**src/rtl/if_prefetch_queue.sv**
```systemverilog
// ---------------------------------------------------------------------------
// if_prefetch_queue
//
// Instruction-fetch front end feeding the ID stage. Owns the fetch PC,
// issues one word read per cycle to a synchronous instruction BRAM
// (1-cycle read latency), buffers returned {inst, pc} pairs in a small FIFO
// and presents the FIFO head to ID through a valid/ready handshake.
// A redirect flushes everything queued or in flight and restarts fetch.
//
// Optional feature macro: PREFETCH_BYPASS_EN
//   When defined, a response arriving while the FIFO is empty is presented
//   to ID in the same cycle; if ID accepts it, it is never written.
//
// Parameters:
//   DEPTH     FIFO entries (power of two, 2..16)
//   RESET_PC  fetch PC loaded on reset
//
// Ports:
//   clk          rising-edge clock
//   rst_n        synchronous active-low reset
//   imem_req     read request this cycle
//   imem_addr    word-aligned fetch address
//   imem_rdata   instruction, valid the cycle after imem_req
//   id_valid     head entry available to ID
//   id_ready     ID accepts head this cycle
//   id_inst      head instruction
//   id_pc        head PC
//   id_npc       head PC + 4
//   redirect     flush and restart fetch
//   redirect_pc  restart target (bits [1:0] ignored)
//   occupancy    current FIFO entry count
// ---------------------------------------------------------------------------
module if_prefetch_queue #(
    parameter int unsigned DEPTH    = 4,
    parameter logic [31:0] RESET_PC = 32'h0000_0000
) (
    input  logic                     clk,
    input  logic                     rst_n,
    output logic                     imem_req,
    output logic [31:0]              imem_addr,
    input  logic [31:0]              imem_rdata,
    output logic                     id_valid,
    input  logic                     id_ready,
    output logic [31:0]              id_inst,
    output logic [31:0]              id_pc,
    output logic [31:0]              id_npc,
    input  logic                     redirect,
    input  logic [31:0]              redirect_pc,
    output logic [$clog2(DEPTH):0]   occupancy
);

    localparam int unsigned PW = $clog2(DEPTH);
    localparam int unsigned CW = PW + 1;
    localparam logic [CW:0] DEPTH_C = (CW + 1)'(DEPTH);

    logic [31:0]   fetch_pc_q, fetch_pc_d;
    logic          inflight_q, inflight_d;
    logic [31:0]   req_pc_q;
    logic [PW-1:0] rd_ptr_q, rd_ptr_d;
    logic [PW-1:0] wr_ptr_q, wr_ptr_d;
    logic [CW-1:0] count_q, count_d;
    logic [31:0]   inst_mem_q [DEPTH];
    logic [31:0]   pc_mem_q   [DEPTH];

    logic [CW:0]   credit_used;
    logic          issue;
    logic          fifo_nonempty;
    logic          bypass;
    logic          push;
    logic          pop;
    logic          unused_redirect_lsbs;

    assign unused_redirect_lsbs = ^redirect_pc[1:0];

    // Credits cover both stored entries and the response still in flight,
    // so a response always finds a free slot even if ID never pops.
    assign credit_used   = {1'b0, count_q} + {{CW{1'b0}}, inflight_q};
    assign issue         = rst_n & ~redirect & (credit_used < DEPTH_C);
    assign fifo_nonempty = (count_q != '0);

`ifdef PREFETCH_BYPASS_EN
    // Empty FIFO with a response arriving: hand it straight to ID.
    assign bypass = ~fifo_nonempty & inflight_q & ~redirect;
`else
    assign bypass = 1'b0;
`endif

    // A bypassed entry that ID takes immediately is never stored.
    assign push = inflight_q & ~redirect & ~(bypass & id_ready);
    assign pop  = rst_n & fifo_nonempty & id_ready & ~redirect;

    assign imem_req  = issue;
    assign imem_addr = fetch_pc_q;

    // Redirect squashes the head so no stale instruction is offered.
    assign id_valid  = rst_n & ~redirect & (fifo_nonempty | bypass);
    assign id_inst   = bypass ? imem_rdata : inst_mem_q[rd_ptr_q];
    assign id_pc     = bypass ? req_pc_q   : pc_mem_q[rd_ptr_q];
    assign id_npc    = id_pc + 32'd4;
    assign occupancy = rst_n ? count_q : '0;

    always_comb begin
        fetch_pc_d = fetch_pc_q;
        inflight_d = 1'b0;
        rd_ptr_d   = rd_ptr_q;
        wr_ptr_d   = wr_ptr_q;
        count_d    = count_q;
        if (redirect) begin
            fetch_pc_d = {redirect_pc[31:2], 2'b00};
            rd_ptr_d   = '0;
            wr_ptr_d   = '0;
            count_d    = '0;
        end else begin
            if (issue) begin
                fetch_pc_d = fetch_pc_q + 32'd4;
                inflight_d = 1'b1;
            end
            if (push) begin
                wr_ptr_d = wr_ptr_q + PW'(1);
            end
            if (pop) begin
                rd_ptr_d = rd_ptr_q + PW'(1);
            end
            case ({push, pop})
                2'b10:   count_d = count_q + CW'(1);
                2'b01:   count_d = count_q - CW'(1);
                default: count_d = count_q;
            endcase
        end
    end

    always_ff @(posedge clk) begin
        if (!rst_n) begin
            fetch_pc_q <= RESET_PC;
            inflight_q <= 1'b0;
            rd_ptr_q   <= '0;
            wr_ptr_q   <= '0;
            count_q    <= '0;
        end else begin
            fetch_pc_q <= fetch_pc_d;
            inflight_q <= inflight_d;
            rd_ptr_q   <= rd_ptr_d;
            wr_ptr_q   <= wr_ptr_d;
            count_q    <= count_d;
        end
    end

    // Address of the request whose data arrives next cycle.
    always_ff @(posedge clk) begin
        req_pc_q <= fetch_pc_q;
    end

    always_ff @(posedge clk) begin
        if (rst_n && push) begin
            inst_mem_q[wr_ptr_q] <= imem_rdata;
            pc_mem_q[wr_ptr_q]   <= req_pc_q;
        end
    end

endmodule

```
**config.mk**
```make
export PLATFORM = ihp-sg13g2
export DESIGN_NAME = if_prefetch_queue
export DESIGN_NICKNAME = d
export VERILOG_FILES = /design/src/rtl/if_prefetch_queue.sv
export SDC_FILE = /design/constraint.sdc
export NUM_CORES = 1
export LEC_CHECK = 0
export BUFFER_PORTS_ARGS = -buffer_cell sg13g2_buf_2
export CORE_ASPECT_RATIO = 1.75
export CORE_UTILIZATION = 50
export CTS_CLUSTER_DIAMETER = 60
export CTS_CLUSTER_SIZE = 4
export DETAILED_ROUTE_END_ITERATION = 7
export PLACE_DENSITY_LB_ADDON = 0.3
export SETUP_SLACK_MARGIN = 0.3
export SLEW_MARGIN = 15
export SYNTH_ARGS = -nofsm -noshare
export SYNTH_HDL_FRONTEND = slang
export SYNTH_SLANG_ARGS = --single-unit
```
**constraint.sdc**
```tcl
create_clock -name clk -period 2.1 [get_ports clk]
set_input_delay 0.105 -clock clk [delete_from_list [all_inputs] [get_ports clk]]
set_output_delay 0.105 -clock clk [all_outputs]
set_load 0.01 [all_outputs]
```
==> results.py, run 1 <==
metrics = {
    "status": {
        "status": "finished, violations left",
        "violations": "fanout limit",
    },
    "finish": {
        "drive_above_1_share_pct": 19.9,
        "syn_to_final_growth_pct": 38.4,
        "nets": 1802,
        "fin_util_pct": 70.3,
        "multi_input_area_mm2": 0.00977,
        "n_antenna_cell": 0,
        "regArea_mm2": 0.0156,
        "filler_cell_count": 2092,
    },
    "critical_path": {
        "critPathBufInv": 4,
        "crit_family": "simple AND/OR/NAND/NOR gates",
        "cp_data_required_time_ns": 2.00,
        "worstPathArrival_ns": 1.95,
        "cp_max_fo": 8,
        "reg2reg_depth": 6,
        "worst_path_largest_cell_delay_ns": 0.22,
        "reg2reg_slack_ns": 0.50,
        "start_kind": "flip-flop",
        "timing.rr.end": "imem_addr[30]",
        "path_class": "reg2out",
        "path_cells": "buf_8 > mux4_1 > and4_2 > nand4_1 > buf_2 > nor4_2 > buf_8 > nand4_1 > xnor2_1 > buf_2",
        "critPathCaptureType": "output port",
        "r2r-start": "imem_addr[5]",
        "cp_slowest_cell": "mux4_1",
    },
    "sta": {
        "maxSlewViolCount": 0,
        "finalSetupViolCount": 0,
        "final_hold_viol_count": 0,
        "finalCriticalPeriod_ns": 2.05,
        "fmax_mhz": 487,
        "rsz0062_at_grt": "yes",
        "tightest_slew_ns": 0.304,
        "drv_fanout": 1,
        "skew_ns": 0.0325,
        "min_period_over_period_pct": 97.7,
        "relSlewSlack_pct": 87.9,
    },
    "yosys": {
        "ys_ff_latch": 318,
        "synth_area_mm2": 0.0261,
        "ys_top_cells_by_area": "dfrbpq_1 60%, mux2_1 17%, mux4_1 9.0%, buf_1 1.8%, xnor2_1 1.8%",
        "synthFlopType": "dfrbpq_1",
        "yosys.area.top_type": "dfrbpq_1",
        "synth_cells": 998,
        "avgSynthCellArea_um2": 26.2,
        "yosysSeqAreaShare_pct": 59.6,
        "yosys-top-cells-count": "318 x dfrbpq_1, 251 x mux2_1, 65 x buf_1, 62 x mux4_1, 38 x nor2_1",
        "yosysMostFrequentCell": "dfrbpq_1",
        "yosysWarningCount": 1,
        "yosys.cell_types.count": 37,
        "synth_top_area_share_pct": 59.6,
    },
    "worst_hold_path": {
        "min_path_cells": 3,
        "hp-start": "redirect_pc[27]",
        "min-delay-path-class": "in2reg",
        "hold_end": "imem_addr[27]",
    },
    "routing": {
        "drc": 0,
        "drtIter0Drc": 466,
        "vias_per_cell": 5.61,
        "drt-pass1-iter-count": 4,
        "wl_per_cell_um": 30.5,
        "vias": 9722,
        "routed_wl_um": 52800,
        "ant_nets": 0,
    },
    "die": {
        "die_x_um": 208,
        "die_area_mm2": 0.0701,
        "start_util_pct": 50.8,
        "coreArea_mm2": 0.0515,
        "row_count": 79,
        "tap_cells": 0,
        "die_h_um": 337,
        "ios": 201,
    },
    "clock_network": {
        "cts.clk_slew.worst_paths_ns": 0.02,
        "cts_max_level": 4,
        "cts_buffers": 97,
        "cts_tree": "built",
        "cts_max_path_buffers": 3,
        "clk_latency_ns": 0.33,
        "cts.sinks": 318,
        "cts-root-buf": "buf_16",
    },
    "pwr": {
        "total_power_uw": 19300,
        "power_per_cell_area_mw_per_mm2": 533,
        "p_leak_uw": 1.29,
        "ir_drop_uv": 8580,
    },
    "global_route": {
        "grt_antenna_before_repair": 0,
        "grt_pass1_wl_um": 78200,
        "grt_pass1_vias": 10436,
        "grt_max_degree": 17,
        "grtUsageTotal_pct": 9.95,
        "grt-ovfl-total": 0,
    },
    "placement": {
        "dp_hpwl_um": 39100,
        "placement.io_buffers": 192,
        "finalWeightedCongestion": 0.517,
    },
    "job": {
        "cap_viol_max_count": 0,
    },
}
==> sequential cells by signal, indices dropped and copies added (netlist names), named ones only <==
name,flops
inst_mem_q,128
pc_mem_q,120
imem_addr,30
req_pc_q,30
count_q,3
rd_ptr_q,2
wr_ptr_q,2
inflight_q,1
==> metal layers <==
layer | GRT usage [%] | wire, um
Metal5 | 0 | 0
Metal4 | 0.440 | 1610
Metal3 | 14.1 | 20700
Metal2 | 26.5 | 30500
==> where the power goes <==
part / internal, uW / switching [uW] / total, uW
sequential: 8760 / 188 / 8950
combinational: 711 / 568 / 1280
clock: 6680 / 2370 / 9050
==> metrics by stage <==
step                cell area (um^2)  hold WS [ns]  TNS, ns  worst slack, ns  std cells
global route                   36200        0.0172   -0.615           -0.102       1733
floorplan                      28500         0.215        0            0.446       1320
CTS                            35900       0.00308        0           0.0565       1718
global placement               30300         0.239        0           0.0399       1533
detailed placement             30300         0.240        0           0.0368       1533
finish                         36200        0.0485        0           0.0474       1733
==> area by class of cell <==
| cell class | instances | area share (%) |
|---|---|---|
| Clock buffer | 97 | 12.2 |
| Multi-Input combinational cell | 591 | 27.0 |
| Inverter | 13 | 0.196 |
| Timing Repair Buffer | 389 | 11.0 |
| Tie cell | 324 | 6.50 |
| Clock inverter | 1 | 0.0201 |
| Sequential cell | 318 | 43.1 |
==> worst max-delay path by stage <==
stage	to	cells after the start	slack, ns	startpoint
2_1_floorplan	id_npc[31]	8	0.45	flip-flop
3_3_place_gp	id_npc[31]	8	0.04	flip-flop
3_5_place_dp	id_npc[31]	8	0.04	flip-flop
4_1_cts	id_npc[21]	10	0.06	flip-flop
5_1_grt	id_npc[31]	11	-0.10	flip-flop
6_report	id_npc[31]	10	0.05	flip-flop
==> worst register-to-register path, delay by kind of cell (launching register included) <==
family,cells,stage delay [ns]
xor+xnor,1,0.13
simple gates,4,0.98
compound gates,1,0.08
flops,1,0.25
==> cells by family after synthesis <==
| logic type | count (synthesis) | share of synthesized area [%] |
|---|---|---|
| compound gates | 61 | 2.32 |
| xor+xnor | 48 | 2.67 |
| buf+inv | 87 | 2.99 |
| flops | 318 | 59.6 |
| mux | 313 | 26.5 |
| other cells | 2 | 0.0556 |
| simple gates | 169 | 5.85 |
==> cell usage in the layout (no fill, tap or decap), types with 14 or more instances in the layout <==
cell	Yosys	final
tiehi	1	318
dfrbpq_1	318	316
mux2_1	251	251
buf_2	3	209
buf_1	65	102
buf_16	4	98
mux4_1	62	62
dlygate4sd3_1	0	56
nor2_1	38	35
nand2_1	35	34
xnor2_1	32	32
a21oi_1	29	29
nand3_1	18	18
o21ai_1	18	18
xor2_1	16	16
buf_4	2	14
==> what timing repair did <==
action | CTS | global route
setup buffers | 35 | 11
pin swaps | 12 | 15
gates resized for setup | 22 | 7
hold buffers | 52 | 4
endpoints found under the hold margin | 147 | 4
endpoints found under the setup margin | 47 | 38
(Power assumes the default switching activity.)
==> run 2: changes to the inputs <==
Settings changed: PLACE_DENSITY set to 0.83, PLACE_DENSITY_LB_ADDON 0.3 to not set.
==> run 2 against run 1 <==
  * The run ends with fanout limit, setup timing unresolved
  * Fmax shrank 2.9%
  * Worst setup slack lost 0.061 ns
  * Flip-flop and latch count is the same
  * Register-to-register slack lost 0.10 ns
  * Sequential power is essentially flat
  * Wire length grew 0.90%
  * Critical path type unchanged
  * Critical endpoint is now id_npc[21]
==> results.py, run 2 (synthesis gave the netlist of run 1 again) <==
metrics = {
    "critical_path": {
        "path_cells": "buf_16 > mux4_1 > and4_1 > nand4_1 > buf_4 > buf_4 > buf_8 > nor3_2 > nand3_1 > xnor2_1 > buf_2",
        "worstPathArrival_ns": 2.01,
        "crit_path_end": "id_npc[21]",
        "cp_max_fo": 8,
        "path_class": "reg2out",
        "cp_data_required_time_ns": 2.00,
        "reg2reg_depth": 10,
        "critPathCaptureType": "output port",
        "cp_slowest_cell": "mux4_1",
        "r2r-start": "count_q[0]",
        "cp_num_cells": 11,
        "start_kind": "flip-flop",
        "reg2reg_slack_ns": 0.40,
        "crit_family": "simple AND/OR/NAND/NOR gates",
        "worst_path_largest_cell_delay_ns": 0.24,
        "cp_common_cell": "buf_4",
        "critPathBufInv": 5,
        "timing.rr.end": "imem_addr[4]",
    },
    "die": {
        "die_x_um": 208,
        "row_count": 79,
        "coreArea_mm2": 0.0515,
        "ios": 201,
        "die_h_um": 337,
        "tap_cells": 0,
        "die_area_mm2": 0.0701,
        "start_util_pct": 50.8,
    },
    "sta": {
        "final_hold_viol_count": 0,
        "drv_fanout": 1,
        "relSlewSlack_pct": 88.0,
        "postLayoutSetupSlackWorst_ns": -0.0135,
        "rsz0062_at_grt": "yes",
        "setup_tns_ns": -0.0135,
        "fmax_mhz": 473,
        "skew_ns": 0.00860,
        "tightest_slew_ns": 0.301,
        "min_period_over_period_pct": 101,
        "finalCriticalPeriod_ns": 2.11,
        "maxSlewViolCount": 0,
        "finalSetupViolCount": 1,
    },
    "finish": {
        "n_antenna_cell": 0,
        "post_layout_nonfiller_instances": 1738,
        "final_cell_mix": "318 x tiehi, 317 x dfrbpq_1, 251 x mux2_1",
        "drive_above_1_share_pct": 20.1,
        "syn_to_final_growth_pct": 38.9,
        "nets": 1807,
        "top_regs": "inst_mem_q: 128 flops, pc_mem_q: 120 flops",
        "fin_util_pct": 70.5,
        "largest_register_ffs": 128,
        "largest-register": "inst_mem_q",
        "final_common_cell": "tiehi",
    },
    "status": {
        "violations": "fanout limit, setup timing",
        "status": "finished, violations left",
    },
    "clock_network": {
        "clk_latency_ns": 0.32,
        "cts.clk_slew.worst_paths_ns": 0.02,
        "cts_tree": "built",
        "cts_max_path_buffers": 3,
        "cts_buffers": 97,
        "cts-root-buf": "buf_16",
        "cts.sinks": 318,
        "cts_max_level": 4,
    },
    "placement": {
        "pre_cts_slack_ns": 0.114,
        "finalWeightedCongestion": 0.530,
        "dp_hpwl_um": 36900,
        "dp.cells": 1557,
        "placement.io_buffers": 192,
    },
    "worst_hold_path": {
        "min-delay-path-class": "in2reg",
    },
    "routing": {
        "vias": 9958,
        "routed_wl_um": 53300,
        "wl_per_cell_um": 30.7,
        "drtIter0Drc": 608,
        "drc": 0,
        "ant_nets": 0,
        "vias_per_cell": 5.73,
        "drt-pass1-iter-count": 5,
    },
    "global_route": {
        "grt_max_degree": 17,
        "grt-ovfl-total": 0,
        "grt_pass1_wl_um": 79500,
        "grt_pass1_vias": 10667,
        "grtUsageTotal_pct": 9.97,
        "grt_antenna_before_repair": 0,
    },
    "pwr": {
        "total_power_uw": 19300,
        "power_per_cell_area_mw_per_mm2": 533,
        "ir_drop_uv": 21100,
        "p_leak_uw": 1.30,
    },
    "job": {
        "cap_viol_max_count": 0,
    },
}
==> run 2: changes by cell type in the layout (fill, tap and decap cells not counted), sizes merged <==
| cell | previous run | this run |
|---|---|---|
| buf | 430 | 435 |
==> run 2: power breakdown <==
part / internal, uW / switching [uW] / total, uW
clock network: 6680 / 2400 / 9080
logic: 714 / 584 / 1300
registers: 8760 / 198 / 8960
total: 16200 / 3180 / 19300
==> run 2: through the flow <==
step	hold slack [ns]	instance area, um^2
2_1_floorplan	0.215	28500
3_3_place_gp	0.254	30500
3_5_place_dp	0.257	30500
4_1_cts	0.00151	36100
5_1_grt	0.0170	36300
6_report	0.0458	36300
==> run 2: what timing repair did <==
action | in CTS | in global routing
setup buffers | 15 | 12
hold buffers | 54 | 2
gates resized for setup | 30 | 14
hold endpoints to repair | 145 | 2
pin swaps | 19 | 11
endpoints found under the setup margin | 48 | 35
==> run 2: worst register-to-register path: stages (launching register included) <==
cell and delay [ns]:
dfrbpq_1 0.22, and3_1 0.10, or3_1 0.14, inv_1 0.10, buf_4 0.15, buf_1 0.13, nand3_1 0.13, a21oi_1 0.10
a21oi_1 0.05, nor2_1 0.08, dlygate4sd3_1 0.37
==> run 2: worst min-delay path by stage <==
stage                     cells after the start             from  slack, ns       endpoint
after floorplan                               2  redirect_pc[13]       0.21  imem_addr[13]
after global placement                        0    imem_addr[31]       0.25   req_pc_q[31]
after detailed placement                      0    imem_addr[31]       0.26   req_pc_q[31]
after CTS                                     3            rst_n      0.002  imem_addr[21]
after global routing                          3   redirect_pc[5]       0.02   imem_addr[5]
final                                         3  redirect_pc[20]       0.05  imem_addr[20]
==> run 2: metal layers <==
| metal | wire, um | vias to the layer above | GRT usage, % | part of all wire, % |
|---|---|---|---|---|
| Metal5 | 9 | - | 0 | 0.017 |
| Metal4 | 1560 | 2 | 0.335 | 2.9 |
| Metal1 | - | 5113 | - | - |
| Metal3 | 21200 | 214 | 14.1 | 40 |
| Metal2 | 30600 | 4629 | 26.7 | 57 |
==> run 2: area by class of cell <==
cell class	count	area, um^2
Fill cell	2013	15200
Clock buffer	97	4400
Tie cell	324	2350
Sequential cell	318	15600
Inverter	13	70.8
Multi-Input combinational cell	591	9780
Clock inverter	1	7.26
Timing Repair Buffer	394	4080
==> run 3: changes to the inputs <==
Settings changed: MAX_ROUTING_LAYER set to Metal4.
==> run 3 against run 2 <==
  * The flow still finishes with violations (fanout limit, setup timing)
  * Sequential share of layout area unchanged
  * Design area did not move
  * Register-to-register slack is essentially flat
  * Fmax up 0.17%
==> results.py, run 3 (synthesis gave the netlist of run 1 again) <==
metrics = {
    "finish": {
        "n_antenna_cell": 0,
        "drive_above_1_share_pct": 20.1,
        "largest-register": "inst_mem_q",
        "filler_cell_count": 2013,
        "largest_register_ffs": 128,
        "nets": 1807,
        "final_area_mm2": 0.0363,
        "multi_input_area_mm2": 0.00978,
        "final_common_cell": "tiehi",
        "syn_to_final_growth_pct": 38.9,
        "final_cell_mix": "318 x tiehi, 317 x dfrbpq_1, 251 x mux2_1",
        "top_regs": "inst_mem_q: 128 flops, pc_mem_q: 120 flops",
        "regArea_mm2": 0.0156,
    },
    "routing": {
        "drt-pass1-iter-count": 5,
        "ant_nets": 0,
        "vias": 9964,
        "vias_per_cell": 5.73,
        "drtIter0Drc": 589,
        "wl_per_cell_um": 30.7,
        "routed_wl_um": 53300,
        "drc": 0,
    },
    "worst_hold_path": {
        "hp-start": "redirect_pc[5]",
        "min-delay-path-class": "in2reg",
    },
    "job": {
        "cap_viol_max_count": 0,
    },
    "pwr": {
        "total_power_uw": 19300,
        "ir_drop_uv": 21200,
        "p_leak_uw": 1.30,
        "power_per_cell_area_mw_per_mm2": 533,
    },
    "critical_path": {
        "start_kind": "flip-flop",
        "cp_slowest_cell": "mux4_1",
        "path_class": "reg2out",
        "path_cells": "buf_16 > buf_16 > mux4_1 > nand3_1 > or2_2 > buf_1 > buf_4 > nor3_2 > buf_8 > nand3_1 > xnor2_1 > buf_2",
        "worst_path_largest_cell_delay_ns": 0.22,
        "r2r-start": "count_q[0]",
        "worstPathArrival_ns": 2.00,
        "cp_data_required_time_ns": 2.00,
        "cp_max_fo": 8,
        "critPathCaptureType": "output port",
    },
    "die": {
        "row_count": 79,
        "die_x_um": 208,
        "tap_cells": 0,
        "start_util_pct": 50.8,
        "coreArea_mm2": 0.0515,
        "ios": 201,
        "die_area_mm2": 0.0701,
        "die_h_um": 337,
    },
    "clock_network": {
        "cts_tree": "built",
        "cts-root-buf": "buf_16",
        "cts_max_level": 4,
        "cts_max_path_buffers": 3,
        "cts_buffers": 97,
        "clk_latency_ns": 0.32,
        "cts.sinks": 318,
        "cts.clk_slew.worst_paths_ns": 0.02,
    },
    "sta": {
        "skew_ns": 0.00986,
        "relSlewSlack_pct": 87.5,
        "fmax_mhz": 474,
        "final_hold_viol_count": 0,
        "min_period_over_period_pct": 100,
        "finalSetupViolCount": 2,
        "postLayoutSetupSlackWorst_ns": -0.00996,
        "maxSlewViolCount": 0,
        "rsz0062_at_grt": "yes",
        "drv_fanout": 1,
        "finalCriticalPeriod_ns": 2.11,
        "tightest_slew_ns": 0.314,
    },
    "global_route": {
        "metal4_usage_pct": 0.359,
        "grt_pass1_wl_um": 79700,
        "metal2_usage_pct": 26.6,
        "grt_use_metal3_pct": 14.1,
        "grt_antenna_before_repair": 0,
        "grtUsageTotal_pct": 13.7,
        "grt.busiest_layer": "Metal2",
        "grt_max_degree": 17,
        "grt-ovfl-total": 0,
        "grt_pass1_vias": 10696,
    },
    "status": {
        "violations": "fanout limit, setup timing",
        "status": "finished, violations left",
    },
    "placement": {
        "placed_cell_area_mm2": 0.0305,
        "dp_hpwl_um": 36900,
        "finalWeightedCongestion": 0.660,
        "placement.io_buffers": 192,
    },
}
[run 3: cell counts in the layout (fill, tap and decap cells not counted)]
Identical to the previous run, type by type.
[run 3: metal layers]
layer   up-vias  wire length, um
Metal5        -                0
Metal1     5118                -
Metal4        0             1820
Metal2     4587            30300
Metal3      259            21200
[run 3: power breakdown]
part,total [uW],switching (uW),internal (uW)
clock network,9080,2400,6680
registers,8960,198,8760
logic,1300,585,714
[run 3: through the flow]
step	setup TNS (ns)	cells	setup slack (ns)	hold slack, ns	util, %
2_1_floorplan	0	1320	0.446	0.215	-
3_3_place_gp	0	1557	0.138	0.254	59.2
3_5_place_dp	0	1557	0.114	0.257	59.2
4_1_cts	-0.0194	1724	-0.0194	0.00151	70.1
5_1_grt	-1.93	1738	-0.147	0.0170	70.5
6_report	-0.0198	1738	-0.00996	0.0473	70.5
[run 3: final timing paths]
kind | depth (start not counted) | slack, ns | to
setup / recovery | 12 | -0.01 | id_npc[26]
hold / removal | 3 | 0.05 | imem_addr[5]
setup reg to reg | 10 | 0.41 | imem_addr[4]
hold reg to reg | 0 | 0.25 | req_pc_q[31]
[run 3: cell type report]
cell class,instances,area share (%)
Clock buffer,97,12.1
Clock inverter,1,0.0200
Inverter,13,0.195
Multi-Input combinational cell,591,27.0
Sequential cell,318,43.0
Tie cell,324,6.48
Timing Repair Buffer,394,11.2
[run 3: critical path, delay by kind of cell (launching register included)]
family        cells  cell delay (ns)
buf+inv           6             0.57
simple gates      4             0.56
mux               1             0.22
flops             1             0.20
xor+xnor          1             0.13
[run 3: timing repair]
action                                  4_1_cts  5_1_grt
hold buffers                                 54        2
resized for setup                            30       14
setup buffers                                15       12
endpoints found under the setup margin       48       35
endpoints found under the hold margin       145        2
pin swaps                                    19       11
